`config.mk`:
```
export PLATFORM = ihp-sg13g2
export DESIGN_NAME = lc3_mem_access
export DESIGN_NICKNAME = d
export VERILOG_FILES = /design/src/rtl/lc3_mem_access_pkg.sv /design/src/rtl/lc3_mem_timeout.sv /design/src/rtl/lc3_mem_access.sv
export SDC_FILE = /design/constraint.sdc
export NUM_CORES = 1
export LEC_CHECK = 0
export BUFFER_PORTS_ARGS = -buffer_cell sg13g2_buf_4
export CAP_MARGIN = 25
export CORE_ASPECT_RATIO = 0.75
export CORE_MARGIN = 20
export CORE_UTILIZATION = 56
export DETAILED_ROUTE_END_ITERATION = 7
export HOLD_SLACK_MARGIN = 0.06
export PLACE_DENSITY = 0.87
export SYNTH_ARGS = -nofsm -noshare
export SYNTH_HDL_FRONTEND = slang
export SYNTH_HIERARCHICAL = 1
export SYNTH_SLANG_ARGS = --single-unit
```
`constraint.sdc`:
```
create_clock -name clock -period 2.8 [get_ports clock]
set_input_delay 0 -clock clock [delete_from_list [all_inputs] [get_ports clock]]
set_output_delay 0 -clock clock [all_outputs]
set_load 0.03 [all_outputs]
```
`src/rtl/lc3_mem_access_pkg.sv`:
```
// Shared encodings for the LC3 memory-access stage: access modes, controller
// states and the default wait-cycle limit.
package lc3_mem_access_pkg;

    typedef enum logic [1:0] {
        MODE_LD  = 2'b00,
        MODE_ST  = 2'b01,
        MODE_LDI = 2'b10,
        MODE_STI = 2'b11
    } mem_mode_e;

    typedef enum logic [2:0] {
        S_IDLE = 3'd0,
        S_PRD  = 3'd1,
        S_PCAP = 3'd2,
        S_RD   = 3'd3,
        S_CAP  = 3'd4,
        S_WR   = 3'd5,
        S_DONE = 3'd6
    } mem_state_e;

    localparam int TIMEOUT_DEFAULT = 16;

    // Indirect modes fetch the pointer first; direct modes go straight to the access.
    function automatic mem_state_e first_state(input mem_mode_e m);
        mem_state_e s;
        case (m)
            MODE_LD:  s = S_RD;
            MODE_ST:  s = S_WR;
            default:  s = S_PRD;
        endcase
        return s;
    endfunction

endpackage

```
`src/rtl/lc3_mem_timeout.sv`:
```
// Wait-cycle counter for the memory-access stage; expired marks the last
// permitted wait cycle.
module lc3_mem_timeout #(
    parameter int LIMIT = 16
) (
    input  logic clock,
    input  logic reset,
    input  logic clear,
    input  logic enable,
    output logic expired
);

    localparam int CNT_W = (LIMIT > 1) ? $clog2(LIMIT) : 1;

    logic [CNT_W-1:0] count;

    // Saturates at LIMIT-1 so an ignored expiry never wraps back to zero.
    always_ff @(posedge clock) begin
        if (!reset) begin
            count <= '0;
        end else if (clear) begin
            count <= '0;
        end else if (enable && !expired) begin
            count <= count + CNT_W'(1);
        end
    end

    assign expired = (count == CNT_W'(LIMIT - 1));

endmodule

```
`src/rtl/lc3_mem_access.sv`:
```
// LC3 memory-access stage controller (LD/ST/LDI/STI against synchronous data memory).
// Optional wait timeout enabled by defining MEM_ACCESS_TIMEOUT_EN.
module lc3_mem_access
    import lc3_mem_access_pkg::*;
#(
    parameter int TIMEOUT_CYCLES = TIMEOUT_DEFAULT
) (
    input  logic        clock,
    input  logic        reset,
    input  logic        start,
    input  logic [1:0]  mode,
    input  logic [15:0] M_addr,
    input  logic [15:0] M_data,
    input  logic [15:0] Data_dout,
    input  logic        complete_data,
    output logic [15:0] Data_addr,
    output logic [15:0] Data_din,
    output logic        Data_rd,
    output logic [15:0] memout,
    output logic        busy,
    output logic        done,
    output logic        err
);

    mem_state_e  state, state_next;
    mem_mode_e   mode_q, mode_next;
    logic [15:0] data_q, data_next;
    logic [15:0] addr_next, din_next, memout_next;
    logic        rd_next, busy_next, done_next, err_next;
    logic        timeout_hit;

`ifdef MEM_ACCESS_TIMEOUT_EN
    logic wait_state;
    logic tmo_clear;
    logic tmo_expired;

    // The counter restarts on every state change so each wait state gets a full budget.
    assign wait_state = (state == S_PCAP) || (state == S_CAP) || (state == S_WR);
    assign tmo_clear  = (state_next != state);

    lc3_mem_timeout #(
        .LIMIT   (TIMEOUT_CYCLES)
    ) u_timeout (
        .clock   (clock),
        .reset   (reset),
        .clear   (tmo_clear),
        .enable  (wait_state),
        .expired (tmo_expired)
    );

    assign timeout_hit = tmo_expired && !complete_data;
`else
    logic unused_timeout_cfg;
    assign unused_timeout_cfg = (TIMEOUT_CYCLES != 0);
    assign timeout_hit        = 1'b0;
`endif

    always_comb begin
        state_next  = state;
        mode_next   = mode_q;
        data_next   = data_q;
        addr_next   = Data_addr;
        din_next    = Data_din;
        memout_next = memout;
        busy_next   = busy;
        err_next    = err;

        case (state)
            S_IDLE: begin
                if (start) begin
                    mode_next  = mem_mode_e'(mode);
                    data_next  = M_data;
                    addr_next  = M_addr;
                    busy_next  = 1'b1;
                    err_next   = 1'b0;
                    state_next = first_state(mem_mode_e'(mode));
                end
            end
            S_PRD: begin
                state_next = S_PCAP;
            end
            S_PCAP: begin
                if (complete_data) begin
                    addr_next  = Data_dout;
                    state_next = (mode_q == MODE_LDI) ? S_RD : S_WR;
                end else if (timeout_hit) begin
                    err_next   = 1'b1;
                    state_next = S_DONE;
                end
            end
            S_RD: begin
                state_next = S_CAP;
            end
            S_CAP: begin
                if (complete_data) begin
                    memout_next = Data_dout;
                    state_next  = S_DONE;
                end else if (timeout_hit) begin
                    err_next   = 1'b1;
                    state_next = S_DONE;
                end
            end
            S_WR: begin
                if (complete_data) begin
                    state_next = S_DONE;
                end else if (timeout_hit) begin
                    err_next   = 1'b1;
                    state_next = S_DONE;
                end
            end
            S_DONE: begin
                state_next = S_IDLE;
            end
            default: begin
                state_next = S_IDLE;
            end
        endcase

        // Outputs are registered, so they are derived from the state being entered.
        if (state_next == S_WR) begin
            din_next = data_next;
        end
        rd_next   = (state_next != S_WR);
        done_next = (state_next == S_DONE);
        if (state_next == S_DONE) begin
            busy_next = 1'b0;
        end
    end

    always_ff @(posedge clock) begin
        if (!reset) begin
            state     <= S_IDLE;
            mode_q    <= MODE_LD;
            data_q    <= '0;
            Data_addr <= '0;
            Data_din  <= '0;
            Data_rd   <= 1'b1;
            memout    <= '0;
            busy      <= 1'b0;
            done      <= 1'b0;
            err       <= 1'b0;
        end else begin
            state     <= state_next;
            mode_q    <= mode_next;
            data_q    <= data_next;
            Data_addr <= addr_next;
            Data_din  <= din_next;
            Data_rd   <= rd_next;
            memout    <= memout_next;
            busy      <= busy_next;
            done      <= done_next;
            err       <= err_next;
        end
    end

endmodule

```
==> run metrics, run 1 <==
status finished, violations left; failing checks fanout limit; CP Cell Sequence nand2b_1 > nor3_1 > buf_1 > mux2_1 > and2_1 > dlygate4sd3_1 > mux2_1; initial core utilization 0.5840; routed vias about 3,200; Synth area leaders dfrbpq_1 58%, mux2_1 15%, and2_1 5.4%, a21oi_1 3.1%, nor3_1 3.0%; Post-Layout Inst Area about 9400 um^2; DP Wirelength around 11 mm; final std cells w/o fill between 500 and 600; H-tree depth 4; Inserted Clock Buffers 17; first-pass detailed-route iteration total 4; Starting DRT DRC Count 210; max-fanout violation count 1; Syn. warnings 3; final wirelength between 15 and 20 mm; Clock transition at path regs approximately 0.030 ns; num tapcells 0; CP endpoint kind flip-flop; FMAX 537.4 MHz; DP Worst Slack between 1 and 1.5 ns; chip height roughly 130 um; fraction of layout cells with a size suffix above 1 0.2183; fin. max-slew vios 0; GRT Util Overall 0.1088; Worst R2R Start state[0]; Arr. time, crit path about 2.1 ns; Clock Latency Late Sink 0.34 ns; clk root buf buf_4; largest area contributor in the netlist dfrbpq_1; routed wire length per instance between 20 and 30 um; Layout Skew 0.01277 ns; pin count of the biggest net entering global routing 17; post-detailed-route via-to-cell ratio about 5.6; die area roughly 21,000 um^2; fin crit share 0.6646; area delta synth->final 54.17%; max-cap violations 0; R2R cell count 7; Slowest-stage cell, CP dlygate4sd3_1; most frequent CP cell mux2_1; DRC violations left 0; post-route minimum period between 1.5 and 2 ns; Synth top cells by count 72 x dfrbpq_1, 49 x mux2_1, 36 x and2_1, 21 x a21oi_1; post-cts resize count 0; slew margin rel. 0.8504; setup slack after layout about 0.94 ns; cell area power density about 300 nW/um^2; GR Overflow Total 0; die width ~160 um; area share of the largest cell type after synthesis 0.5789; Core ar. roughly 10,000 um^2; Yosys cell types 21; final setup violation count 0; GPL Wtd Cong 0.5122; cell area after synthesis around 6100 um^2; worst endpoint required time 3.02 ns; Routed Antenna Nets 0; Worst Hold End data_q[3]; FF-to-FF setup slack 0.94 ns; prevailing post-synth register cell dfrbpq_1; most common cell in the netlist dfrbpq_1; Clock Sinks about 70; Ports about 110; placed cell area around 8100 um^2; actual slew at the worst max-slew pin roughly 0.38 ns; Mean Syn Cell Area a little under 20 um^2; Max Root-Sink Buffers 2; crit path kind reg2reg; first-pass GRT wire length about 25 mm; Crit path max-delay family buffers and inverters; setup TNS 0 ns; Final Hold Viols 0; worst vdd ir ~4200 uV; Final nets slightly above 600; static leakage about 160 nW; Max Fanout on Critical Path 8; CP Launch Type flip-flop; worst min path class in2reg; number of cell rows 23; Seq/Total Area, Yosys 0.5789; Worst Hold Launch reset; Ant. Diodes 0; Hold Path Depth 3; reg2reg end Data_din[1]; WP buf/inv 2; CTS tree done; # placed instances slightly below 500; flops & latches, synth 72; # port buffers 104; vias in the first global route roughly 3,300; initial antenna violation count 0; RSZ-0062 raised after global routing no; overall power between 0.002 and 0.003 W; max incr delay on CP 0.39 ns; cells after synthesis between 300 and 400
==> where the power goes <==
part	total, W	switching [W]	internal [W]
Clock	0.000732	0.000293	0.000439
Combinational	0.000534	0.000253	0.000281
Sequential	0.00155	0.0000357	0.00152
Total	0.00282	0.000581	0.00224
==> worst max-delay path by stage <==
| stage | depth (start not counted) | slack, ns | endpoint | from |
|---|---|---|---|---|
| floorplan | 8 | 1.54 | Data_din[10] | state[1] |
| global placement | 6 | 1.44 | Data_din[7] | state[0] |
| detailed placement | 6 | 1.34 | Data_din[11] | state[0] |
| CTS | 7 | 1.03 | Data_din[1] | state[0] |
| global route | 7 | 0.80 | Data_din[1] | state[0] |
| finish | 7 | 0.94 | Data_din[1] | state[0] |
==> final cells by class <==
type,instances,area [um^2]
Tie cell,73,529.8
Inverter,4,21.77
Sequential cell,72,3527
Clock buffer,17,391.9
Fill cell,276,1040
Timing Repair Buffer,182,2556
Multi-Input combinational cell,212,2322
Clock inverter,8,43.55
==> layout by cell type (no fill, tap or decap), types with 16 or more instances in the layout <==
master         Yosys  routed
mux2_1            49      49
and2_1            36      36
nor3_1            20      20
dfrbpq_1          72      72
buf_1             15      25
dlygate4sd3_1      0      53
a21oi_1           21      21
buf_8              3      16
buf_4              0     105
nor2_1            20      20
nor2b_1           16      16
nand2_1           20      20
tiehi              1      72
nand2b_1          19      19
==> logic make-up after synthesis <==
logic type	synth area share
AND/OR/NAND/NOR	0.1915
multiplexers	0.1459
flip-flops	0.5789
buffers and inverters	0.03752
other	0.002382
AO/OA/AOI/OAI	0.04377
==> repair_timing <==
item | 4_1_cts | 5_1_grt
setup buffers | 0 | 0
hold buffers | 53 | 0
setup endpoints to repair | 0 | 0
endpoints found under the hold margin | 64 | 0
==> metrics by stage <==
step	hold slack [ns]	util
2_1_floorplan	0.1058	-
3_3_place_gp	0.1758	0.7757
3_5_place_dp	0.1801	0.7757
4_1_cts	0.2188	0.9003
5_1_grt	0.2246	0.9003
6_report	0.2359	0.9003
==> layer usage <==
layer	vias up	track usage	wire, um
Metal1	1527	-	-
Metal2	1510	0.2970	9250
Metal3	162	0.1498	6398
Metal4	0	0.007088	1117
Metal5	-	0	0
==> worst min-delay path, cell delays in order <==
cell and delay [ns]:
dlygate4sd3_1 0.36, buf_4 0.09, and2_1 0.08
==> sequential cells by signal, indices dropped and copies added, names as in the netlist <==
| register | cells |
|---|---|
| data_q | 16 |
| state | 3 |
| memout | 16 |
| done | 1 |
| Data_din | 16 |
| Data_rd | 1 |
| mode_q | 2 |
| busy | 1 |
| Data_addr | 16 |
No activity file was read; power rests on OpenSTA's default activity.
==> run 2: changes to the inputs <==
- CORE_UTILIZATION: 56 -> 52
- PLACE_DENSITY: 0.87 -> 0.81
- clock period: 2.8 -> 1.9 ns (I/O delays scaled with it)
==> run metrics, run 2 (synthesis gave the netlist of run 1 again) <==
status finished, violations left; failing checks fanout limit; Arr. time, crit path ~1.9 ns; Metal4 wire len roughly 900 um; max-cap violations 0; RSZ-0062 raised after global routing no; die area 22,070 um^2; fin crit share 0.8985; max-fanout violation count 1; crit path kind reg2reg; GRT Util Overall 0.09343; Ant. Diodes 0; FMAX 585.8 MHz; worst endpoint required time about 2.1 ns; DRC violations left 0; Hold Path Depth 4; vias in the first global route around 3,200; post-route minimum period ~1.7 ns; static leakage around 210 nW; CP endpoint kind flip-flop; Ports approximately 110; worst vdd ir ~4800 uV; GPL Wtd Cong slightly above 0.5; H-tree depth 4; fraction of layout cells with a size suffix above 1 0.2203; Max Root-Sink Buffers 2; initial core utilization 0.5381; post-detailed-route via-to-cell ratio 5.294; routed vias 3,028; DR WL Metal3 approximately 5.9 mm; Clock Sinks just over 70; chip height between 100 and 150 um; Routed Antenna Nets 0; final setup violation count 0; Worst Hold End memout[3]; most common cell after layout, fill and taps aside buf_4; num tapcells 0; Starting DRT DRC Count 164; number of cell rows 24; Metal2 WL 8.457 mm; fin. max-slew vios 0; Core ar. ~11,000 um^2; Clock transition at path regs about 0.030 ns; FF-to-FF setup slack a little under 0.2 ns; routed wire length per instance 26.61 um; Final nets just over 600; final wirelength between 15 and 20 mm; clk root buf buf_4; FILL cells about 390; actual slew at the worst max-slew pin 0.3247 ns; pin count of the biggest net entering global routing 17; Worst R2R Start state[0]; setup slack after layout about 0.19 ns; first-pass detailed-route iteration total 5; reg2reg end Data_din[5]; DP Wirelength approximately 10 mm; Clock Latency Late Sink around 0.33 ns; Max Fanout on Critical Path 8; initial antenna violation count 0; Worst Hold Launch Data_dout[3]; die width ~160 um; setup TNS 0 ns; first-pass GRT wire length approximately 22 mm; area delta synth->final 54.79%; final std cells w/o fill 572; top layer in use Metal5; R2R cell count 7; CTS tree done; Inserted Clock Buffers 17; slew margin rel. 0.8705; DP Worst Slack a little under 0.4 ns; most frequent cells in the layout 105 x buf_4, 72 x dfrbpq_1, 72 x tiehi, 53 x dlygate4sd3_1, 49 x mux2_1; CP Launch Type flip-flop; worst min path class in2reg; GR Overflow Total 0; cell area power density ~440 nW/um^2; Final Hold Viols 0; # port buffers roughly 100; overall power 0.004125 W; # placed instances a little under 500; Layout Skew 0.004017 ns
-- run 2: worst max-delay path by stage --
stage                         endpoint     start  slack (ns)
final                      Data_din[5]  state[0]        0.19
after global routing       Data_din[5]  state[0]        0.11
after CTS                  Data_din[5]  state[0]        0.10
after detailed placement   Data_din[9]  state[1]        0.39
after global placement     Data_din[4]  state[1]        0.46
after floorplan           Data_din[10]  state[1]        0.64
-- run 2: repair_timing --
item,CTS,global route
setup buffers,0,0
endpoints found under the hold margin,68,0
hold buffers,53,0
gates resized for setup,0,2
endpoints found under the setup margin,0,2
-- run 2: final cells by class --
| cell class | count | area, um^2 | share of cell area |
|---|---|---|---|
| clock buffer | 17 | 391.9 | 0.04155 |
| clock inverter | 8 | 43.55 | 0.004617 |
| inverter | 4 | 21.77 | 0.002309 |
| multi-input combinational | 212 | 2330 | 0.2470 |
| sequential | 72 | 3527 | 0.3740 |
| tie | 73 | 529.8 | 0.05618 |
| timing repair buffer | 186 | 2587 | 0.2743 |
-- run 2: through the flow --
stage / cell area, um^2 / hold slack, ns / utilization
after global placement: 8121 / 0.1801 / 0.7173
after floorplan: 6608 / 0.1058 / -
after detailed placement: 8121 / 0.1818 / 0.7173
after global routing: 9431 / 0.2313 / 0.8330
final: 9431 / 0.2411 / 0.8330
after CTS: 9422 / 0.2230 / 0.8322
-- run 2: layer usage --
metal / vias up / GRT usage
Metal4: 2 / 0.003930
Metal3: 118 / 0.1307
Metal1: 1541 / -
Metal5: - / 0
Metal2: 1367 / 0.2534
-- run 2: critical path, cell delays in order (launching register included) --
cell,delay (ns)
dfrbpq_1,0.25
nand2b_1,0.17
nor3_2,0.18
buf_2,0.22
mux2_1,0.20
and2_1,0.08
dlygate4sd3_1,0.38
mux2_1,0.11
-- run 2: power by group --
part | internal, W | switching, W
sequential | 0.00224 | 0.0000529
clock | 0.000646 | 0.000415
combinational | 0.000416 | 0.000359
total | 0.00330 | 0.000827
==> run 3: changes to the inputs <==
- clock period: 1.9 -> 1.7 ns (I/O delays scaled with it)
==> run metrics, run 3 (synthesis gave the netlist of run 1 again) <==
WP buf/inv 2; crit path kind reg2reg; post-detailed-route via-to-cell ratio 5.228; post-route minimum period between 1.5 and 2 ns; Routed Antenna Nets 0; cell area power density approximately 500 nW/um^2; fin crit share 0.8872; fraction of layout cells with a size suffix above 1 0.2259; fin. max-slew vios 0; H-tree depth 4; Clock transition at path regs 0.04 ns; area delta synth->final 54.68%; first-pass GRT wire length ~22 mm; slew margin rel. 0.9061; CTS tree done; most common cell after layout, fill and taps aside buf_4; failing checks fanout limit; num tapcells 0; chip height roughly 130 um; Ports about 110; Slowest-stage cell, CP buf_1; combinational power share 0.188; Arr. time, crit path ~1.7 ns; static leakage approximately 210 nW; DRC violations left 0; Max Root-Sink Buffers 2; Max Fanout on Critical Path 8; die area around 22,000 um^2; CP Cell Sequence nand2b_1 > nor3_1 > buf_1 > buf_1 > mux2_1 > and2_1 > mux2_1; Psw roughly 0.00094 W; final setup violation count 0; worst min path class in2reg; DP Wirelength 10.82 mm; Layout Skew 0.004639 ns; Core ar. approximately 11,000 um^2; setup TNS 0 ns; clk root buf buf_4; FMAX approximately 660 MHz; final std cells w/o fill between 500 and 600; Inserted Clock Buffers 17; Clock Power Share 0.259; final hold slack 0.2358 ns; CP Launch Type flip-flop; pin count of the biggest net entering global routing 17; first-pass detailed-route iteration total 4; die width around 160 um; Setup Fix Bufs, Post-CTS 0; GPL Wtd Cong 0.5073; GR Overflow Total 0; worst vdd ir 16,620 uV; Ant. Diodes 0; Reg power frac 0.553; CP endpoint kind flip-flop; vias in the first global route 3,136; RSZ-0062 raised after global routing no; max incr delay on CP between 0.2 and 0.25 ns; actual slew at the worst max-slew pin around 0.24 ns; max-fanout violation count 1; worst endpoint required time around 1.9 ns; internal cell power 0.003685 W; Crit path max-delay family buffers and inverters; final wirelength between 10 and 15 mm; routed wire length per instance between 20 and 30 um; most frequent cells in the layout 105 x buf_4, 72 x dfrbpq_1, 72 x tiehi, 53 x dlygate4sd3_1, 49 x mux2_1; Final nets slightly above 600; Final Hold Viols 0; Starting DRT DRC Count slightly below 200; Clock Sinks 72; GRT Util Overall 0.09229; max-cap violations 0; Sw Share 0.2026; routed vias 2,985; initial antenna violation count 0; # placed instances about 490; number of cell rows 24; Clock Latency Late Sink about 0.33 ns; initial core utilization 0.5381; # port buffers 104; status finished, violations left
[run 3: power groups by stage]
stage          registers [W]  clock network (W)  logic (W)
3_3_place_gp         0.00257                  0   0.000752
2_1_floorplan        0.00266                  0   0.000409
3_5_place_dp         0.00258                  0   0.000772
6_report             0.00256            0.00120   0.000868
4_1_cts              0.00256            0.00120   0.000853
5_1_grt              0.00257            0.00126   0.000922
[run 3: area by class of cell]
| class | instances | area [um^2] |
|---|---|---|
| flip-flops and latches | 72 | 3527 |
| multi-input cells | 212 | 2322 |
| inverters | 4 | 21.77 |
| clock inverters | 8 | 43.55 |
| clock buffers | 17 | 391.9 |
| fillers | 373 | 1898 |
| tie cells | 73 | 529.8 |
| repair buffers | 185 | 2587 |
[run 3: final timing paths]
check	slack, ns	endpoint	cells past startpoint	startpoint
max	0.19	Data_din[3]	7	state[0]
min	0.24	memout[0]	4	Data_dout[0]
min reg2reg	0.31	memout[5]	2	memout[5]
max reg2reg	0.19	Data_din[3]	7	state[0]
[run 3: metrics by stage]
step / instance area [um^2] / utilization / worst slack [ns] / total power, W
floorplan: 6608 / - / 0.4416 / 0.003066
global placement: 8123 / 0.7175 / 0.3265 / 0.003323
CTS: 9424 / 0.8324 / 0.2224 / 0.004610
finish: 9424 / 0.8324 / 0.1918 / 0.004622
detailed placement: 8123 / 0.7175 / 0.2249 / 0.003351
global route: 9424 / 0.8324 / 0.09270 / 0.004753
[run 3: per-layer routing]
layer	up-vias	wire length, um	track usage
Metal2	1355	8511	0.2478
Metal3	100	5730	0.1315
Metal1	1528	-	-
Metal4	2	650	0.003310
Metal5	-	11	0
[run 3: repair_timing]
action                                 in CTS  in global routing
hold buffers                               53                  0
gates resized for setup                     0                  0
setup endpoints to repair                   0                  0
endpoints found under the hold margin      68                  0
[run 3: tightest hold or removal path: cells and delay by family]
kind            cells  cell delay, ns
buf+inv             2            0.44
compound gates      1            0.05
simple gates        1            0.03
